[config.mk]
export PLATFORM = asap7
export DESIGN_NAME = mem_access_unit
export DESIGN_NICKNAME = d
export VERILOG_FILES = /design/src/rtl/mem_access_unit.sv
export SDC_FILE = /design/constraint.sdc
export NUM_CORES = 1
export LEC_CHECK = 0
export BUFFER_PORTS_ARGS = -buffer_cell BUFx4_ASAP7_75t_R
export CAP_MARGIN = 25
export CORE_MARGIN = 2
export CORE_UTILIZATION = 38
export CORNER = TC
export DETAILED_ROUTE_END_ITERATION = 7
export PLACE_DENSITY = 0.72
export SLEW_MARGIN = 20
export SYNTH_ARGS = -nofsm -noshare
export SYNTH_HDL_FRONTEND = slang
export SYNTH_SLANG_ARGS = --single-unit
[constraint.sdc]
# times in ps, capacitances in fF
create_clock -name clk -period 338 [get_ports clk]
set_clock_uncertainty 10 [all_clocks]
set_input_delay 16.9 -clock clk [delete_from_list [all_inputs] [get_ports clk]]
set_output_delay 16.9 -clock clk [all_outputs]
set_load 0.5 [all_outputs]
[src/rtl/mem_access_unit.sv]
// rtl/mem_access_unit.sv - MEM-stage load/store unit with req/ack data bus (optional MISALIGN_TRAP_EN)
module mem_access_unit #(
    parameter int unsigned MAX_WAIT = 255
) (
    input  logic        clk,
    input  logic        rst,
    input  logic        valid_in,
    input  logic        mem_read,
    input  logic        mem_write,
    input  logic [2:0]  funct3,
    input  logic [31:0] addr,
    input  logic [31:0] wdata,
    input  logic [31:0] alu_result,
    output logic        stall_out,
    output logic [31:0] result,
    output logic        misalign,
    output logic        timeout,
    output logic        bus_req,
    output logic        bus_we,
    output logic [31:0] bus_addr,
    output logic [3:0]  bus_be,
    output logic [31:0] bus_wdata,
    input  logic [31:0] bus_rdata,
    input  logic        bus_ack
);
    typedef enum logic [1:0] {S_IDLE, S_WAIT, S_DONE} state_t;

    localparam logic [7:0] MAX_W8 = 8'(MAX_WAIT);

    state_t      state_q, state_d;
    logic        req_q, req_d;
    logic        we_q, we_d;
    logic [31:0] addr_q, addr_d;
    logic [3:0]  be_q, be_d;
    logic [31:0] wdata_q, wdata_d;
    logic [1:0]  off_q, off_d;
    logic [2:0]  f3_q, f3_d;
    logic [31:0] rdata_q, rdata_d;
    logic [7:0]  cnt_q, cnt_d;
    logic        timeout_q, timeout_d;
    logic        misalign_q, misalign_d;

    logic        acc;
    logic [1:0]  size;
    logic [1:0]  eff_off;
    logic        mis_now;
    logic [3:0]  be_now;
    logic [31:0] wdata_now;
    logic [7:0]  byte_lane;
    logic [15:0] half_lane;
    logic [31:0] load_ext;
    logic [7:0]  cnt_inc;

    assign acc  = valid_in & (mem_read | mem_write);
    assign size = funct3[1:0];

`ifdef MISALIGN_TRAP_EN
    assign mis_now = ((size == 2'b01) && addr[0]) || (size[1] && (addr[1:0] != 2'b00));
    assign eff_off = addr[1:0];
`else
    // Without trapping, halfword/word offsets are silently aligned down.
    assign mis_now = 1'b0;
    assign eff_off = size[1] ? 2'b00 : (size[0] ? {addr[1], 1'b0} : addr[1:0]);
`endif

    always_comb begin
        be_now    = 4'b1111;
        wdata_now = wdata;
        case (size)
            2'b00: begin
                be_now    = 4'b0001 << eff_off;
                wdata_now = {4{wdata[7:0]}};
            end
            2'b01: begin
                be_now    = 4'b0011 << {eff_off[1], 1'b0};
                wdata_now = {2{wdata[15:0]}};
            end
            default: ;
        endcase
    end

    always_comb begin
        byte_lane = bus_rdata[7:0];
        case (off_q)
            2'b01:   byte_lane = bus_rdata[15:8];
            2'b10:   byte_lane = bus_rdata[23:16];
            2'b11:   byte_lane = bus_rdata[31:24];
            default: ;
        endcase
        half_lane = off_q[1] ? bus_rdata[31:16] : bus_rdata[15:0];
        case (f3_q)
            3'b000:  load_ext = {{24{byte_lane[7]}}, byte_lane};
            3'b100:  load_ext = {24'd0, byte_lane};
            3'b001:  load_ext = {{16{half_lane[15]}}, half_lane};
            3'b101:  load_ext = {16'd0, half_lane};
            default: load_ext = bus_rdata;
        endcase
    end

    assign cnt_inc = (cnt_q == MAX_W8) ? cnt_q : cnt_q + 8'd1;

    always_comb begin
        state_d    = state_q;
        req_d      = req_q;
        we_d       = we_q;
        addr_d     = addr_q;
        be_d       = be_q;
        wdata_d    = wdata_q;
        off_d      = off_q;
        f3_d       = f3_q;
        rdata_d    = rdata_q;
        cnt_d      = cnt_q;
        timeout_d  = 1'b0;
        misalign_d = 1'b0;
        case (state_q)
            S_IDLE: begin
                if (acc) begin
                    we_d  = mem_write;
                    f3_d  = funct3;
                    off_d = eff_off;
                    if (mis_now) begin
                        state_d    = S_DONE;
                        misalign_d = 1'b1;
                    end else begin
                        state_d = S_WAIT;
                        req_d   = 1'b1;
                        addr_d  = {addr[31:2], 2'b00};
                        be_d    = be_now;
                        wdata_d = wdata_now;
                        cnt_d   = 8'd0;
                    end
                end
            end
            S_WAIT: begin
                if (bus_ack) begin
                    rdata_d = load_ext;
                    req_d   = 1'b0;
                    state_d = S_DONE;
                end else begin
                    cnt_d = cnt_inc;
                    if (cnt_inc == MAX_W8) begin
                        req_d     = 1'b0;
                        timeout_d = 1'b1;
                        state_d   = S_DONE;
                    end
                end
            end
            // The same instruction is still presented here; never relaunch it.
            default: state_d = S_IDLE;
        endcase
    end

    always_ff @(posedge clk) begin
        if (rst) begin
            state_q    <= S_IDLE;
            req_q      <= 1'b0;
            we_q       <= 1'b0;
            addr_q     <= 32'd0;
            be_q       <= 4'd0;
            wdata_q    <= 32'd0;
            off_q      <= 2'd0;
            f3_q       <= 3'd0;
            rdata_q    <= 32'd0;
            cnt_q      <= 8'd0;
            timeout_q  <= 1'b0;
            misalign_q <= 1'b0;
        end else begin
            state_q    <= state_d;
            req_q      <= req_d;
            we_q       <= we_d;
            addr_q     <= addr_d;
            be_q       <= be_d;
            wdata_q    <= wdata_d;
            off_q      <= off_d;
            f3_q       <= f3_d;
            rdata_q    <= rdata_d;
            cnt_q      <= cnt_d;
            timeout_q  <= timeout_d;
            misalign_q <= misalign_d;
        end
    end

    assign stall_out = ((state_q == S_IDLE) && acc) || (state_q == S_WAIT);
    assign result    = (state_q == S_DONE)
                     ? ((we_q || timeout_q || misalign_q) ? 32'd0 : rdata_q)
                     : alu_result;
    assign misalign  = misalign_q;
    assign timeout   = timeout_q;
    assign bus_req   = req_q;
    assign bus_we    = we_q;
    assign bus_addr  = addr_q;
    assign bus_be    = be_q;
    assign bus_wdata = wdata_q;
endmodule
==> results.txt <==
- The run finished with clean final reports.
* Clock tree from TritonCTS: done
* Placer's final routability congestion estimate: 0.572
- The detailed router put a total of roughly 1000 µm of wire on M2.
- For this design the static power due to leakage is 132 nW.
* Number of max-slew violations in the final report: 0
- Synthesis produced a netlist whose cell count is 731.
- TritonCTS Sinks: 116
- In this design, the stage delay of the slowest critical-path cell is 55 ps.
- # IOs: 242
- Std cell rows: 56
* P per Cell Area: 9450 nW/µm²
* Reg2reg start: state_q[1]
- Headroom to the max-slew limit came out at 50.2%.
* Insertion delay to the later sink of the worst-skew pair: 84 ps
- Measured along the x axis, the die boundary spans 19.4 µm.
- RSZ-0062 raised after global routing: no
- Across the run, the number of max-cap violations was 0.
- Startpoint type of the worst setup path: flip-flop
- Port Buffer Count: 238
- The setup check on the worst reg-to-reg path leaves a slack of 34 ps.
* DRC Markers: 0
- Initial cell density of the core: 38.8%
* Layout overhead on the synthesized area: 56.2%
- Sequential cells were found to cover 37.7% of the synthesized design area.
- Yosys attributes the largest share of cell area to DFFHQNx1 (38%), AO21x1 (11%), OA211x2 (11%).
* Fraction of layout instances using a drive strength above 1: 59.8%
* Worst-case hold slack: 2.99 ps
- Crit path max-delay cell type: DFFHQNx1
* Post-DR vias/cell: 6.78
* Die outline height: 19.4 µm
- Kind of critical path: reg2out
* Average cell area after synthesis: 0.123 µm²
- After detailed routing, no signal wire sits above M5.
- The final route contains 9001 vias.
- The final-report hold violation count came to 0.
- Global routing used 9.18% of the available tracks.
* Core box area: between 200 and 250 µm²
- Clock edge transition at the registers on the reported setup and hold paths: around 15 ps
- Wirelength, routed: 2970 µm
* Count of unique library cells instantiated by Yosys: 27
- Cell type contributing the most total cell area after synthesis: DFFHQNx1
- Following the worst setup path forward leads to its endpoint at result[14].
- GRT Residual Overflow: 0
- The worst setup path is captured at a primary output.
- Crit-path max FO: 32
- Wire segments on M4 add up to 522 µm in the final route.
- Wire length of the first global-routing pass: approximately 4400 µm
- Total of endpoints with negative setup slack in the final report: 0
- Antenna violation net count after detailed routing: 0
* Total number of nets in the final design: 1339
- Worst voltage drop across the vdd grid: 3.82 mV
- Dividing the detail-routed wire length by the instance count gives 2.23 µm.
- Entering global routing, the biggest net connects 61 pins.
- Dividing the final minimum period by the clock period gives between 90% and 100%.
- Hold Crit Class: in2reg
- Summing internal, switching and leakage power gives 1.32 mW.
- At the worst endpoint, the required time is 311 ps.
- Fraction of post-synthesis cell area in the top cell type by area: 37.7%
* Setup crit start: state_q[0]
* CTS Buf Count: 17
- Walking the worst path, the cells encountered are BUFx3 -> AND4x1 -> BUFx5 -> AO22x1 -> BUFx4.
* Final antenna diode count: 0
- Cells on worst reg2reg path: 7
* Yosys Warn Count: 1
- At the worst endpoint, the arrival time is 297 ps.
* Vias in the first global route: just over 8k
* Final Core Density: 60.6%
* Die Area: 375 µm²
- The smallest clock period supported by the final layout is computed as between 300 and 400 ps.
- Capture instance of the worst register-to-register path: bus_wdata[28]
* Maximum clock frequency: 3.09 GHz
- Setup tns final: 0 ps
- H-tree Lvls: 4
- The root buffer cell chosen for the clock tree is BUFx4.
- Detailed placement finished with a half-perimeter wire length of 2040 µm.
- Initial drt markers: 223
- TritonRoute pass-1 iters: 4
- Detailed routing placed a total of between 1000 and 1500 µm of wire on M3.
- At the pin with the least slew margin, the transition time is approximately 160 ps.
- Buffer levels on the longest clock path: 2
* Register bit total from synthesis: 116
- # fillers: 1094
- Post-synthesis cell area: 89.6 µm²
==> Yosys cell counts <==
master	instances
INVx1	119
DFFHQNx1	116
AO21x1	115
OA211x2	85
BUFx2	57
OA21x2	46
AND2x2	37
NAND2x1	36
AO22x1	32
AOI221x1	16
AOI21x1	15
AO221x1	10
BUFx3	7
OR2x2	7
OR3x1	6
OR4x1	5
AND3x1	4
OAI21x1	4
NOR2x1	3
AND4x1	2
OR2x4	2
OR5x1	2
AO32x1	1
AOI211x1	1
OA31x2	1
TIELOx1	1
XOR2x2	1
==> through the flow <==
stage               setup WS [ps]  instances  area [µm²]
floorplan                    85.5        733        89.7
global placement             71.5       1037         114
detailed placement           69.7       1037         114
CTS                          7.35       1285         137
global route                 1.87       1327         140
finish                       14.3       1327         140
==> cell type report <==
class	count	area, µm²	area share, %
multi-input combinational	431	45.8	32.7
timing repair buffer	514	44.8	32.0
sequential	116	33.8	24.2
inverter	119	5.23	3.74
clock buffer	21	4.52	3.23
tap	112	3.27	2.33
clock inverter	11	2.43	1.74
tie	3	0.131	0.0937
==> flip-flops by register name (all words and copies together), names as in the netlist <==
register and cells:
bus_req 1, bus_be 4, bus_addr 30, timeout 1, bus_we 1, f3_q 3
off_q 2, cnt_q 8, state_q 2, bus_wdata 32, rdata_q 32
==> placed cells by master, fill, tap and decap left out, types with 3 or more instances in the layout <==
cell,instances
BUFx2,257
AO22x1,32
AO21x1,115
CKINVDCx5p33,6
OAI21x1,4
AOI21x1,15
BUFx3,17
AND3x1,4
OA21x2,46
NAND2x1,36
AOI221x1,16
INVx1,117
AND2x2,37
TIELOx1,3
OR3x1,6
AO221x1,10
OA211x2,85
OR2x2,7
DFFHQNx1,116
OR4x1,5
NOR2x1,3
BUFx4,239
BUFx10,17
==> cell families (layout without fill, tap and decap cells) <==
| logic type | after synthesis | count (layout) | share of synthesized area [%] |
|---|---|---|---|
| AND/OR/NAND/NOR | 104 | 104 | 10.4 |
| XOR/XNOR | 1 | 1 | 0.179 |
| other | 1 | 3 | 0.0488 |
| AO/OA/AOI/OAI | 326 | 326 | 40.5 |
| buffers and inverters | 183 | 665 | 11.1 |
| flip-flops | 116 | 116 | 37.7 |
==> worst min path at each step <==
stage	startpoint	cells past startpoint	endpoint
floorplan	mem_write	2	bus_we
global placement	mem_write	3	bus_we
detailed placement	mem_write	3	bus_we
CTS	mem_read	4	bus_we
global route	wdata[26]	4	bus_wdata[26]
finish	addr[1]	4	bus_be[3]
==> worst max-delay path, delay by kind of cell (launching register included) <==
kind / cells / cell delay, ps
buffers and inverters: 3 / 86
flip-flops: 1 / 55
AND/OR/NAND/NOR: 1 / 32
AO/OA/AOI/OAI: 1 / 29
==> per-layer routing <==
metal / vias to the layer above / GRT usage [%]
M7: - / 0
M6: 0 / 0
M5: 0 / 2.31
M4: 108 / 6.73
M3: 726 / 16.6
M2: 4679 / 19.6
M1: 3488 / -
==> what timing repair did <==
item	CTS	global route
endpoints found under the setup margin	32	24
hold buffers	215	41
resized for setup	2	1
setup buffers	1	1
endpoints found under the hold margin	112	32
==> where the power goes <==
group / leakage, nW / total, mW / internal, mW / switching (mW)
combinational: 98.2 / 0.350 / 0.214 / 0.136
sequential: 26.0 / 0.462 / 0.449 / 0.0127
clock: 8.33 / 0.512 / 0.302 / 0.210
Power figures use the tool's default switching activity.
